--- src/rtl/awg_sweep_ctrl.sv ---
// Frequency-sweep sequencer for the DDS sine generator: steps the phase
// increment from start to stop, holding each point for a programmable dwell.
module awg_sweep_ctrl #(
    parameter int FW  = 12,
    parameter int DWW = 16
) (
    input  logic           clk,
    input  logic           rst,
    input  logic           cfg_valid,
    output logic           cfg_ready,
    input  logic [FW-1:0]  cfg_start,
    input  logic [FW-1:0]  cfg_stop,
    input  logic [FW-1:0]  cfg_step,
    input  logic [DWW-1:0] cfg_dwell,
    input  logic [1:0]     cfg_mode,
    input  logic           go,
    input  logic           abort,
    output logic [FW-1:0]  state_freq,
    output logic           en,
    output logic           busy,
    output logic           sweep_done
);

    typedef enum logic {IDLE = 1'b0, RUN = 1'b1} state_t;

    state_t         state;
    state_t         state_nxt;
    logic [FW-1:0]  start_r;
    logic [FW-1:0]  stop_r;
    logic [FW-1:0]  step_r;
    logic [DWW-1:0] dwell_r;
    logic [1:0]     mode_r;
    logic [DWW-1:0] cnt;
    logic           dir_down;

    logic launch;
    logic dwell_end;
    logic degenerate;
    logic at_top;
    logic at_bottom;
    logic is_repeat;
    logic is_tri;
    logic is_single;
    logic pass_end;
    logic finish;

    // Sums and thresholds carry one extra bit so a large step never wraps.
    function automatic logic [FW-1:0] adv_up(input logic [FW-1:0] f,
                                             input logic [FW-1:0] step,
                                             input logic [FW-1:0] lim);
        logic [FW:0] nxt;
        nxt = {1'b0, f} + {1'b0, step};
        return (nxt >= {1'b0, lim}) ? lim : nxt[FW-1:0];
    endfunction

    function automatic logic [FW-1:0] adv_down(input logic [FW-1:0] f,
                                               input logic [FW-1:0] step,
                                               input logic [FW-1:0] base);
        logic [FW:0] thr;
        thr = {1'b0, base} + {1'b0, step};
        return ({1'b0, f} < thr) ? base : f - step;
    endfunction

    assign is_repeat  = (mode_r == 2'd1);
    assign is_tri     = (mode_r == 2'd2);
    assign is_single  = !is_repeat && !is_tri;
    assign launch     = (state == IDLE) && go && !abort;
    assign dwell_end  = (state == RUN) && !abort && (cnt == dwell_r);
    assign degenerate = (start_r >= stop_r);
    assign at_top     = !dir_down && (state_freq == stop_r);
    assign at_bottom  = dir_down && (state_freq == start_r);
    // A triangle completes its cycle at the bottom turn, the other modes at stop.
    assign pass_end   = dwell_end && (degenerate || (is_tri ? at_bottom : at_top));
    assign finish     = pass_end && is_single;

    always_ff @(posedge clk) begin
        if (rst) state <= IDLE;
        else     state <= state_nxt;
    end

    always_comb begin
        state_nxt = state;
        case (state)
            IDLE:    if (launch) state_nxt = RUN;
            RUN:     if (abort || finish) state_nxt = IDLE;
            default: state_nxt = IDLE;
        endcase
    end

    always_comb begin
        cfg_ready = (state == IDLE);
    end

    always_ff @(posedge clk) begin
        if (rst) begin
            start_r    <= '0;
            stop_r     <= '0;
            step_r     <= '0;
            dwell_r    <= '0;
            mode_r     <= '0;
            cnt        <= '0;
            dir_down   <= 1'b0;
            state_freq <= '0;
            en         <= 1'b0;
            busy       <= 1'b0;
            sweep_done <= 1'b0;
        end else begin
            sweep_done <= 1'b0;
            if (state == IDLE) begin
                if (cfg_valid) begin
                    start_r <= cfg_start;
                    stop_r  <= cfg_stop;
                    step_r  <= cfg_step;
                    dwell_r <= cfg_dwell;
                    mode_r  <= cfg_mode;
                end
                if (launch) begin
                    state_freq <= cfg_valid ? cfg_start : start_r;
                    en         <= 1'b1;
                    busy       <= 1'b1;
                    cnt        <= '0;
                    dir_down   <= 1'b0;
                end
            end else if (abort) begin
                en   <= 1'b0;
                busy <= 1'b0;
            end else if (cnt != dwell_r) begin
                cnt <= cnt + DWW'(1);
            end else begin
                cnt        <= '0;
                sweep_done <= pass_end;
                if (finish) begin
                    en   <= 1'b0;
                    busy <= 1'b0;
                end else if (degenerate) begin
                    state_freq <= start_r;
                end else if (!dir_down) begin
                    if (at_top && is_repeat) begin
                        state_freq <= start_r;
                    end else if (at_top) begin
                        dir_down   <= 1'b1;
                        state_freq <= adv_down(state_freq, step_r, start_r);
                    end else begin
                        state_freq <= adv_up(state_freq, step_r, stop_r);
                    end
                end else if (at_bottom) begin
                    dir_down   <= 1'b0;
                    state_freq <= adv_up(state_freq, step_r, stop_r);
                end else begin
                    state_freq <= adv_down(state_freq, step_r, start_r);
                end
            end
        end
    end

endmodule
--- config.mk ---
export PLATFORM = asap7
export DESIGN_NAME = awg_sweep_ctrl
export DESIGN_NICKNAME = d
export VERILOG_FILES = /design/src/rtl/awg_sweep_ctrl.sv
export SDC_FILE = /design/constraint.sdc
export NUM_CORES = 1
export LEC_CHECK = 0
export BUFFER_PORTS_ARGS = -buffer_cell BUFx4_ASAP7_75t_R
export CAP_MARGIN = 5
export CORE_UTILIZATION = 56
export CORNER = TC
export CTS_BUF_LIST = BUFx8_ASAP7_75t_R
export DETAILED_ROUTE_END_ITERATION = 8
export PLACE_DENSITY = 0.78
export SYNTH_ARGS = -nofsm -noshare
export SYNTH_HDL_FRONTEND = slang
export SYNTH_SLANG_ARGS = --single-unit
--- constraint.sdc ---
# times in ps, capacitances in fF
create_clock -name clk -period 585 [get_ports clk]
set_input_delay 117 -clock clk [delete_from_list [all_inputs] [get_ports clk]]
set_output_delay 117 -clock clk [all_outputs]
set_load 10 [all_outputs]
# Yosys cells after proc, flatten, opt, wreduce, memory -nomap -nowiden

Index checks and enable logic that the tools add are counted.

Bits of input ports: 59
Output and inout bits: 16
Logic and storage cells: 90
Register bits: 86

$add $sub $neg: 4
Bitwise operators: 1
Eq/ne operators: 12
Order comparisons: 3
Multiplexer cells: 36
Reduce and logical (&&, ||, !) cells: 23

Operator list:

| kind                                                   | number |
|---|---|
| 2-to-1 mux 12 bit                                      | 13 |
| 2-to-1 mux 16 bit                                      | 4 |
| adder 12 x 12 -> 13 bit                                | 2 |
| == test 12 bit                                         | 2 |
| 2-to-1 mux 1 bit                                       | 18 |
| adder 16 x 1 -> 16 bit (second input constant)         | 1 |
| == test 16 bit                                         | 1 |
| inequality test 16 bit                                 | 1 |
| >= comparator 13 x 12 -> 1 bit                         | 1 |
| < comparator 12 x 13 -> 1 bit                          | 1 |
| >= comparator 12 bit                                   | 1 |
| subtractor 12 bit                                      | 1 |
| logical AND 1 bit                                      | 10 |
| inequality test 2 bit (second input constant)          | 4 |
| AND reduction 5 bit                                    | 1 |
| logical NOT 1 bit                                      | 4 |
| AND reduction 2 bit                                    | 2 |
| AND reduction 4 bit                                    | 1 |
| OR reduction 4 bit                                     | 1 |
| inequality test 3 x 2 -> 1 bit (second input constant) | 1 |
| inequality test 3 bit (second input constant)          | 1 |
| AND reduction 3 bit                                    | 1 |
| == test 2 x 1 -> 1 bit (second input constant)         | 1 |
| == test 2 bit (second input constant)                  | 1 |
| other kinds (4)                                        | 5 |

# Logic depth before layout (Yosys ltp)

Gate-level depths: netlist (run 1).

Depth after elaboration: 11
Depth in mapped cells: 18

# Worst setup path before layout (run 1)

Ideal clock, no wire load.

Kind: reg-to-reg
Start: reg state_freq[1]
End: reg state_freq[4]
Setup slack: -41.3 ps
Cell stages (with the launch flop): 18
Arrival: 608.9 ps
Clock period less this slack: 626.3 ps
Setup time: 17.4 ps
Cells stage by stage: DFFHQNx1 -> INVx1 -> FAx1 -> INVx1 -> FAx1 -> XNOR2x2 -> XNOR2x2 -> AO222x2 -> AO32x1 -> OA222x2 -> OA22x2 -> MAJx2 -> AOI21x1 -> BUFx4f -> AND2x2 -> OA21x2 -> OA31x2 -> OA21x2

Word-level cells in the longest chain between the ends: 11
Elaborated cells between the ends (all ways): 26
Those cells by class: 2 x add/sub; 2 x order compare; 3 x eq/ne; 12 x mux; 7 x reduce/logical

Ends and longest elaborated chain:

| item                           | line | RTL |
|---|---|---|
| from (decl)                    | 18   | `output logic [FW-1:0] state_freq,` |
| from (signal assigned)         | 118  | `state_freq <= cfg_valid ? cfg_start : start_r;` |
| from (signal assigned)         | 136  | `state_freq <= start_r;` |
| from (signal assigned)         | 139  | `state_freq <= start_r;` |
| adder 12 x 12 -> 13 bit        | 52   | `nxt = {1'b0, f} + {1'b0, step};` |
| >= comparator 13 x 12 -> 1 bit | 53   | `return (nxt >= {1'b0, lim}) ? lim : nxt[FW-1:0];` |
| 2-to-1 mux 12 bit              | 53   |  |
| 2-to-1 mux 12 bit              | 140  | `end else if (at_top) begin` |
| 2-to-1 mux 12 bit              | 138  | `if (at_top && is_repeat) begin` |
| 2-to-1 mux 12 bit              | 137  | `end else if (!dir_down) begin` |
| 2-to-1 mux 12 bit              | 135  | `end else if (degenerate) begin` |
| 2-to-1 mux 12 bit              | 132  | `if (finish) begin` |
| 2-to-1 mux 12 bit              | 127  | `end else if (cnt != dwell_r) begin` |
| 2-to-1 mux 12 bit              | 124  | `end else if (abort) begin` |
| 2-to-1 mux 12 bit              | 109  | `if (state == IDLE) begin` |

Several ways; a longest one is shown, not always the timed one. The select of a mux whose other input is x is not followed.
A chain may end at the register's enable or synchronous reset.

# Worst setup path after layout (run 1)

Start: reg step_r[0]
End: reg state_freq[1]

Word-level cells in the longest chain between the ends: 11
Elaborated cells between the ends (all ways): 16
Those cells by class: 3 x add/sub; 2 x order compare; 11 x mux

Ends and longest elaborated chain:

| item                                                                                   | line   | RTL |
|---|---|---|
| from (decl)                                                                            | 30     | `logic [FW-1:0] step_r;` |
| from (signal assigned)                                                                 | 113    | `step_r <= cfg_step;` |
| adder 12 x 12 -> 13 bit (on tied branches)                                             | 52, 60 |  |
| >= comparator 13 x 12 -> 1 bit / < comparator 12 x 13 -> 1 bit (equally long branches) | 53, 61 |  |
| 2-to-1 mux 12 bit (on tied branches)                                                   | 53, 61 |  |
| 2-to-1 mux 12 bit                                                                      | 140    |  |
| 2-to-1 mux 12 bit                                                                      | 138    |  |
| 2-to-1 mux 12 bit *                                                                    | 137    |  |
| 2-to-1 mux 12 bit *                                                                    | 135    |  |
| 2-to-1 mux 12 bit *                                                                    | 132    |  |
| 2-to-1 mux 12 bit *                                                                    | 127    |  |
| 2-to-1 mux 12 bit *                                                                    | 124    |  |
| 2-to-1 mux 12 bit *                                                                    | 109    |  |

Mark *: on every way between the ends. The rest lies on a longest branch, timed or not. The select of a mux whose other input is x is not followed.

==> flow_summary.toml, run 1 <==
[run_status]
status = "completed"

[die]
die_y_um = 15.98
start_util_pct = 57.05
die-area_um2 = 255.4
coreArea_um2 = 191.8
placementRows = 51
die_w_um = 15.98
num_io_pins = 75

[hold_path]
hp-class = "reg2reg"
holdPathStages = 3
hold_end = "cnt[15]"
worstHoldStart = "cnt[15]"

[critical_path]
cp.required_ps = 637
endpoint_kind = "flop"
critPathKind = "reg2reg"
r2r_start = "step_r[0]"
cpMaxStageDelayCell = "DFFHQNx1"
cp_cell_sequence = "BUFx3 -> NOR2x2 -> FAx1 -> INVx1 -> FAx1 -> XNOR2x2 -> XNOR2x2 -> AO222x2 -> AO32x1 -> OA222x2 -> OA22x2 -> MAJx2 -> AOI21x1 -> BUFx6f -> NAND2x1 -> OA211x2 -> OR4x1 -> OA211x2"
startpoint_type = "flop"
crit_fanout = 8
cp_slowest_stage_delay_ps = 62
worst-path-buf-inv = 3
timing.critical_path.max_delay_family = "compound AO/OA/AOI/OAI gates"
reg2regPathDepth = 18
reg2reg_setup_slack_ps = 3
rr_endpoint = "state_freq[1]"
arrival_ps = 634

[clock_network]
cts-buffers-inserted = 9
cts_tree = "done"
clkTransAtPathRegs_ps = 22
root_buffer = "BUFx8"
clock_latency_ps = 59
ctsHoldBuffers = 0
h-tree-depth = 3
cts_sinks = 86
clock_path_buffers = 2

[sta]
hold_viol = 0
finalCriticalPeriod_ps = 582.2
timing.fmax_mhz = 1718
rsz0062_at_grt = "true"
final.period_utilization_pct = 99.53
skew_ps = 5.958
tightest_slew_ps = 217.7
slew_headroom_pct = 31.97
finalSetupViolCount = 0
final_max_slew_viol_count = 0

[placement]
gp_congestion = 0.6323
io_buffers = 74
hpwlAfterDp_mm = 1.820
postPlaceCellArea_um2 = 117.3

[final_layout]
fillers = 1033
drive_gt1_share_pct = 49.63
final_util_pct = 63.41
regArea_um2 = 25.09
final_area_um2 = 121.7
layout.nets = 1008
diodes = 0
multi_input_area_um2 = 74.55
area_delta_synth_final_pct = 11.15

[synthesis]
synth_fp_nets = 945
netlist_top_cells_area = "DFFHQNx1, OA211x2, XOR2x2, NAND2x1, XNOR2x2"
async_flop_share_pct = 0
synthesis.area_um2 = 109.5
yosysWarnings = 1
ys.flop_type = "DFFHQNx1"
synth_common_cells = "NAND2x1, DFFHQNx1, OA211x2"
yosys.area.top_type_share_pct = 22.91
synth-seq-cells = 86
yosysMostFrequentCell = "NAND2x1"
yosys.area.top_type = "DFFHQNx1"
syn_inst = 877
syn_avg_cell_area_um2 = 0.1248
ys_types = 44
synth-seq-area-share_pct = 22.91

[power]
power_density_mw_per_mm2 = 5118
vdd_ir_drop_max_mv = 1.972
cellLeakagePower_nw = 108.1

[run]
drv_cap = 0

[detailed_routing]
drc = 0
wl_mm = 2.408
dr_total_vias = 8285
routed_via_density = 7.913
routedWlPerCell_um = 2.300
ant_nets = 0
drt_iter0_drc = 243
first_pass_iters = 4

[grt]
grt_overflow_total = 0
grt_pass1_vias = 7527
grt_start_max_net_pins = 69
grt_use_total_pct = 11.26
grt_pass1_wl_mm = 3.771
layer usage:
metal	track usage (%)	wire length [µm]
M2	26.47	925
M3	22.97	1187
M4	1.920	217
M5	3.171	77
M6	0	0
M7	0	0
what timing repair did:
item	in CTS	in global routing
pin swaps	3	10
setup buffers	6	5
resized for setup	0	4
setup endpoints to repair	9	10
per-stage QoR:
stage	hold WS [ps]	power [mW]	cells	TNS (ps)	worst slack (ps)
after floorplan	68.30	0.4374	877	0	7.549
after global placement	72.64	0.4731	1020	0	7.120
after detailed placement	73.79	0.4746	1020	-8.621	-2.521
after CTS	74.52	0.6183	1042	0	1.098
after global routing	78.28	0.6394	1047	-49.90	-11.26
final	75.95	0.6226	1047	0	2.772
tightest hold or removal path, stage by stage, from the launching register on:
cell and delay (ps):
DFFHQNx1 57, INVx1 15, OAI21x1 10, AOI21x1 9
cells by family after synthesis:
group	synth area share, %
buffers and inverters	9.085
AO/OA/AOI/OAI	29.15
flip-flops	22.91
XOR/XNOR	13.05
AND/OR/NAND/NOR	20.77
adder cells (fa/ha/maj)	5.035
area by class of cell:
| type | count | area share [%] |
|---|---|---|
| clock buffers | 9 | 1.294 |
| clock inverters | 7 | 1.186 |
| inverters | 75 | 2.744 |
| multi-input cells | 640 | 61.28 |
| flip-flops and latches | 86 | 20.63 |
| well taps | 102 | 2.445 |
| repair buffers | 128 | 10.43 |
sequential cells by signal (all words and copies together) (netlist names):
name	flops
sweep_done	1
cnt	16
dir_down	1
state	1
busy	1
start_r	12
state_freq	12
step_r	12
stop_r	12
mode_r	2
dwell_r	16
worst max path at each step:
stage | startpoint | to | slack [ps] | cells after the start
floorplan | state_freq[1] | state_freq[4] | 8 | 17
global placement | step_r[0] | state_freq[1] | 7 | 17
detailed placement | step_r[0] | state_freq[6] | -3 | 16
CTS | step_r[0] | state_freq[1] | 1 | 17
global route | step_r[0] | state_freq[1] | -11 | 18
finish | step_r[0] | state_freq[1] | 3 | 18
where the power goes:
group	switching, mW	internal [mW]
Combinational	0.126	0.146
Clock	0.0799	0.0624
Sequential	0.0210	0.187
cell usage in the layout, fill, tap and decap left out, types with 24 or more instances in the layout:
cell,Yosys,final
AO21x1,49,49
BUFx3,10,48
BUFx4,0,74
DFFHQNx1,86,85
INVx1,74,72
MAJx2,28,28
NAND2x1,87,87
NOR2x1,35,33
OA211x2,85,85
OA21x2,37,37
OR3x1,32,32
OR4x1,24,24
XNOR2x2,39,39
XOR2x2,49,49
No activity file was read; power rests on OpenSTA's default activity.
==> run 2, diff against run 1 <==
Settings changed: MAX_ROUTING_LAYER set to M5, RECOVER_POWER set to 100.
==> flow_summary.toml, run 2 (synthesis gave the netlist of run 1 again) <==
[run_status]
status = "completed"

[final_layout]
final_common_cell = "NAND2x1"
final_cell_mix = "NAND2x1, OA211x2, DFFHQNx1"
layout.nets = 1009
fillers = 1027
final_cells = 1048
area_delta_synth_final_pct = 10.43
reg_top3 = "cnt x16, dwell_r x16"
final_area_um2 = 120.9
diodes = 0
drive_gt1_share_pct = 49.37

[sta]
final_max_slew_viol_count = 0
timing.fmax_mhz = 1711
setup-tns-final_ps = 0
hold_viol = 0
setup_slack_ps = 0.4761
slew_headroom_pct = 0.5501
tightest_slew_ps = 318.2
skew_ps = 6.508
final.period_utilization_pct = 99.92
finalCriticalPeriod_ps = 584.5
rsz0062_at_grt = "true"
finalSetupViolCount = 0

[critical_path]
crit_fanout = 5
cp_slowest_stage_delay_ps = 62
r2r_start = "step_r[0]"
cpMaxStageDelayCell = "DFFHQNx1"
cp_cell_sequence = "OR2x2 -> FAx1 -> INVx1 -> FAx1 -> INVx1 -> MAJx2 -> AO211x2 -> OA211x2 -> OAI22x1 -> XNOR2x2 -> OA211x2 -> AO211x2 -> BUFx6f -> AO21x1 -> OA211x2 -> OR4x1 -> OA211x2"
rr_endpoint = "state_freq[1]"
cp.required_ps = 637
timing.critical_path.max_delay_family = "compound AO/OA/AOI/OAI gates"
worst-path-buf-inv = 3
arrival_ps = 637
reg2regPathDepth = 17
cp.depth = 17
crit_start = "step_r[0]"
crit_path_frequent_cell = "OA211x2"
reg2reg_setup_slack_ps = 0.5
startpoint_type = "flop"
crit_end = "state_freq[1]"
critPathKind = "reg2reg"
endpoint_kind = "flop"

[power]
power.total_mw = 0.6196
power_density_mw_per_mm2 = 5126
vdd_ir_drop_max_mv = 1.658
cellLeakagePower_nw = 106.4

[die]
start_util_pct = 57.05
coreArea_um2 = 191.8
die_w_um = 15.98
placementRows = 51
die-area_um2 = 255.4
num_io_pins = 75
die_y_um = 15.98

[detailed_routing]
routedWlPerCell_um = 2.307
drt_iter0_drc = 257
routed_via_density = 7.833
wl_m2_um = 946
ant_nets = 0
wl_mm = 2.418
first_pass_iters = 4
dr_total_vias = 8209
routed-wl-m3_mm = 1.188
drc = 0
wl_m4_um = 220

[clock_network]
cts_sinks = 86
ctsHoldBuffers = 0
clock_path_buffers = 2
clkTransAtPathRegs_ps = 22
h-tree-depth = 3
root_buffer = "BUFx8"
clock_latency_ps = 60
cts-buffers-inserted = 9
cts_tree = "done"

[placement]
hpwlAfterDp_mm = 1.808
dp_worst_setup_slack_ps = -7.933
io_buffers = 74
gp_congestion = 0.6773
dp_cells = 1016
postPlaceCellArea_um2 = 116.9

[grt]
grt_pass1_vias = 7501
grt_pass1_wl_mm = 3.781
grt_overflow_total = 0
grt_start_max_net_pins = 71
grt_use_total_pct = 14.66

[hold_path]
hp-class = "reg2reg"

[run]
drv_cap = 0
run 2: power breakdown:
part | internal, mW | switching (mW) | leakage (nW)
clock | 0.0621 | 0.0799 | 3.31
combinational | 0.142 | 0.127 | 83.7
sequential | 0.187 | 0.0212 | 19.4
total | 0.391 | 0.228 | 106
run 2: final cells by class:
type	instances	area (µm²)	area share [%]
Multi-Input combinational cell	641	74.61	61.73
Clock buffer	9	1.575	1.303
Timing Repair Buffer	128	11.87	9.819
Clock inverter	7	1.429	1.182
Inverter	75	3.324	2.750
Tap cell	102	2.974	2.461
Sequential cell	86	25.09	20.76
run 2: what timing repair did:
item / in CTS / in global routing
cloned: 0 / 3
setup buffers: 4 / 9
resized for setup: 2 / 4
pin swaps: 1 / 6
endpoints found under the setup margin: 9 / 10
run 2: tightest hold or removal path, stage by stage, from the launching register on:
cell      delay (ps)
DFFHQNx1          56
INVx1             14
OAI21x1            9
AOI21x1            8
run 2: worst min path at each step:
stage / endpoint / cells past startpoint / slack, ps / startpoint
floorplan: cnt[15] / 3 / 68 / cnt[15]
global placement: cnt[15] / 3 / 73 / cnt[15]
detailed placement: cnt[15] / 3 / 74 / cnt[15]
CTS: cnt[15] / 3 / 75 / cnt[15]
global route: cnt[15] / 3 / 78 / cnt[15]
finish: cnt[15] / 3 / 74 / cnt[15]
run 2: metal layers:
metal	part of all wire (%)	GRT usage, %	up-vias
M1	-	-	3175
M2	39	27.00	4500
M3	49	22.81	473
M4	9.1	1.936	61
M5	2.6	2.872	0
M6	0	-	0
M7	0	-	-
run 2: metrics by stage:
stage          hold slack [ps]  util, %
2_1_floorplan            68.30        -
3_3_place_gp             72.88    60.91
3_5_place_dp             73.88    60.91
4_1_cts                  74.58    62.69
5_1_grt                  77.74    63.00
6_report                 73.82    63.00
==> run 3, diff against run 2 <==
Settings changed: CELL_PAD_IN_SITES_DETAIL_PLACEMENT set to 0, CELL_PAD_IN_SITES_GLOBAL_PLACEMENT set to 1, CORE_UTILIZATION 56 to 44.
==> flow_summary.toml, run 3 (synthesis gave the netlist of run 1 again) <==
[hold_path]
hold_end = "cnt[15]"
holdPathStages = 3
worstHoldStart = "cnt[15]"
hp-class = "reg2reg"

[final_layout]
layout.nets = 1009
final_util_pct = 49.39
area_delta_synth_final_pct = 11.04
diodes = 0
final_common_cell = "NAND2x1"
drive_gt1_share_pct = 49.47
final_cell_mix = "NAND2x1, OA211x2, DFFHQNx1"
reg_top3 = "cnt x16, dwell_r x16"
final_area_um2 = 121.5
fillers = 1287

[detailed_routing]
ant_nets = 0
drt_iter0_drc = 161
wl_mm = 2.555
routed_via_density = 7.771
drc = 0
routedWlPerCell_um = 2.406
dr_total_vias = 8253
first_pass_iters = 4

[power]
pwr-share-clk_pct = 23.2
combPwrFrac_pct = 43.7
power.total_mw = 0.6257
power_density_mw_per_mm2 = 5148
cellLeakagePower_nw = 106.9
switching_power_mw = 0.2305
power.internal_mw = 0.3951
swShare_pct = 36.83
vdd_ir_drop_max_mv = 1.614
seq_power_share_pct = 33.1

[placement]
hpwlAfterDp_mm = 1.911
io_buffers = 74
gp_congestion = 0.6340
postPlaceCellArea_um2 = 117.6
dp_worst_setup_slack_ps = -0.3977

[clock_network]
h-tree-depth = 3
cts-buffers-inserted = 9
root_buffer = "BUFx8"
clock_latency_ps = 59
cts_sinks = 86
clkTransAtPathRegs_ps = 22
clock_path_buffers = 2
cts_tree = "done"

[die]
coreArea_um2 = 246.1
start_util_pct = 44.48
die_y_um = 17.77
placementRows = 58
die-area_um2 = 315.8
die_w_um = 17.77
num_io_pins = 75

[critical_path]
cpMaxStageDelayCell = "DFFHQNx1"
cp_cell_sequence = "NOR2x1 -> FAx1 -> INVx1 -> FAx1 -> XNOR2x2 -> XNOR2x2 -> AO222x2 -> AO32x1 -> OA222x2 -> OA22x2 -> MAJx2 -> AOI21x1 -> BUFx3 -> BUFx3 -> NOR2x1 -> AO21x1 -> AND2x2 -> OA31x2"
critPathKind = "reg2reg"
timing.critical_path.max_delay_family = "compound AO/OA/AOI/OAI gates"
arrival_ps = 628
endpoint_kind = "flop"
reg2reg_setup_slack_ps = 9
cp.required_ps = 637
cp_slowest_stage_delay_ps = 65
crit_fanout = 6
startpoint_type = "flop"
worst-path-buf-inv = 3
r2r_start = "step_r[0]"
reg2regPathDepth = 18
rr_endpoint = "state_freq[3]"

[grt]
grt_use_total_pct = 12.43
grt_pass1_vias = 7284
grt_overflow_total = 0
grt_start_max_net_pins = 69
grt_pass1_wl_mm = 3.891

[sta]
rsz0062_at_grt = "true"
setup_slack_ps = 8.948
hold_viol = 0
final.period_utilization_pct = 98.47
tightest_slew_ps = 303.0
timing.fmax_mhz = 1736
finalSetupViolCount = 0
setup-tns-final_ps = 0
slew_headroom_pct = 5.314
final_max_slew_viol_count = 0
finalCriticalPeriod_ps = 576.1
skew_ps = 5.250

[run]
drv_cap = 0

[run_status]
status = "completed"
## run 3: worst max path at each step
stage / to / cells past startpoint / start
2_1_floorplan: state_freq[4] / 17 / state_freq[1]
3_3_place_gp: state_freq[1] / 17 / step_r[0]
3_5_place_dp: state_freq[1] / 17 / step_r[0]
4_1_cts: state_freq[1] / 17 / step_r[0]
5_1_grt: state_freq[3] / 18 / step_r[0]
6_report: state_freq[3] / 18 / step_r[0]
## run 3: repair_timing
item | 4_1_cts | 5_1_grt
gates cloned | 1 | 1
hold buffers | 0 | 0
pin swaps | 11 | 10
endpoints found under the hold margin | 0 | 0
resized for setup | 5 | 2
setup buffers | 4 | 6
endpoints found under the setup margin | 4 | 11
## run 3: metrics by stage
| stage | hold WS, ps | std cells |
|---|---|---|
| floorplan | 68.30 | 877 |
| global placement | 71.87 | 1034 |
| detailed placement | 72.14 | 1034 |
| CTS | 72.61 | 1055 |
| global route | 75.77 | 1062 |
| finish | 71.34 | 1062 |
## run 3: final cells by class
| type | instances | area [µm²] | share of cell area (%) |
|---|---|---|---|
| Inverter | 75 | 3.324 | 2.735 |
| Clock buffer | 9 | 1.575 | 1.296 |
| Tap cell | 116 | 3.383 | 2.783 |
| Clock inverter | 7 | 1.502 | 1.236 |
| Timing Repair Buffer | 129 | 12.17 | 10.02 |
| Sequential cell | 86 | 25.09 | 20.65 |
| Multi-Input combinational cell | 640 | 74.49 | 61.29 |
## run 3: power by group through the flow
stage / registers (mW) / logic [mW] / clock network (mW)
2_1_floorplan: 0.203 / 0.234 / 0
3_3_place_gp: 0.214 / 0.262 / 0
3_5_place_dp: 0.214 / 0.262 / 0
4_1_cts: 0.207 / 0.266 / 0.147
5_1_grt: 0.208 / 0.283 / 0.152
6_report: 0.207 / 0.273 / 0.145
## run 3: metal layers
| metal | track usage (%) | wire length [µm] | up-vias |
|---|---|---|---|
| M1 | - | - | 3175 |
| M2 | 23.49 | 1094 | 4614 |
| M3 | 19.33 | 1247 | 412 |
| M4 | 1.864 | 166 | 52 |
| M5 | 1.572 | 46 | 0 |
| M6 | - | 0 | 0 |
| M7 | - | 0 | - |
## run 3: worst reg2reg max path, stage by stage, from the launching register on
cell and delay, ps:
DFFHQNx1 65, NOR2x1 22, FAx1 33, INVx1 21, FAx1 35, XNOR2x2 35, XNOR2x2 39, AO222x2 43
AO32x1 29, OA222x2 30, OA22x2 27, MAJx2 28, AOI21x1 35, BUFx3 31, BUFx3 17, NOR2x1 8
AO21x1 26, AND2x2 20, OA31x2 24
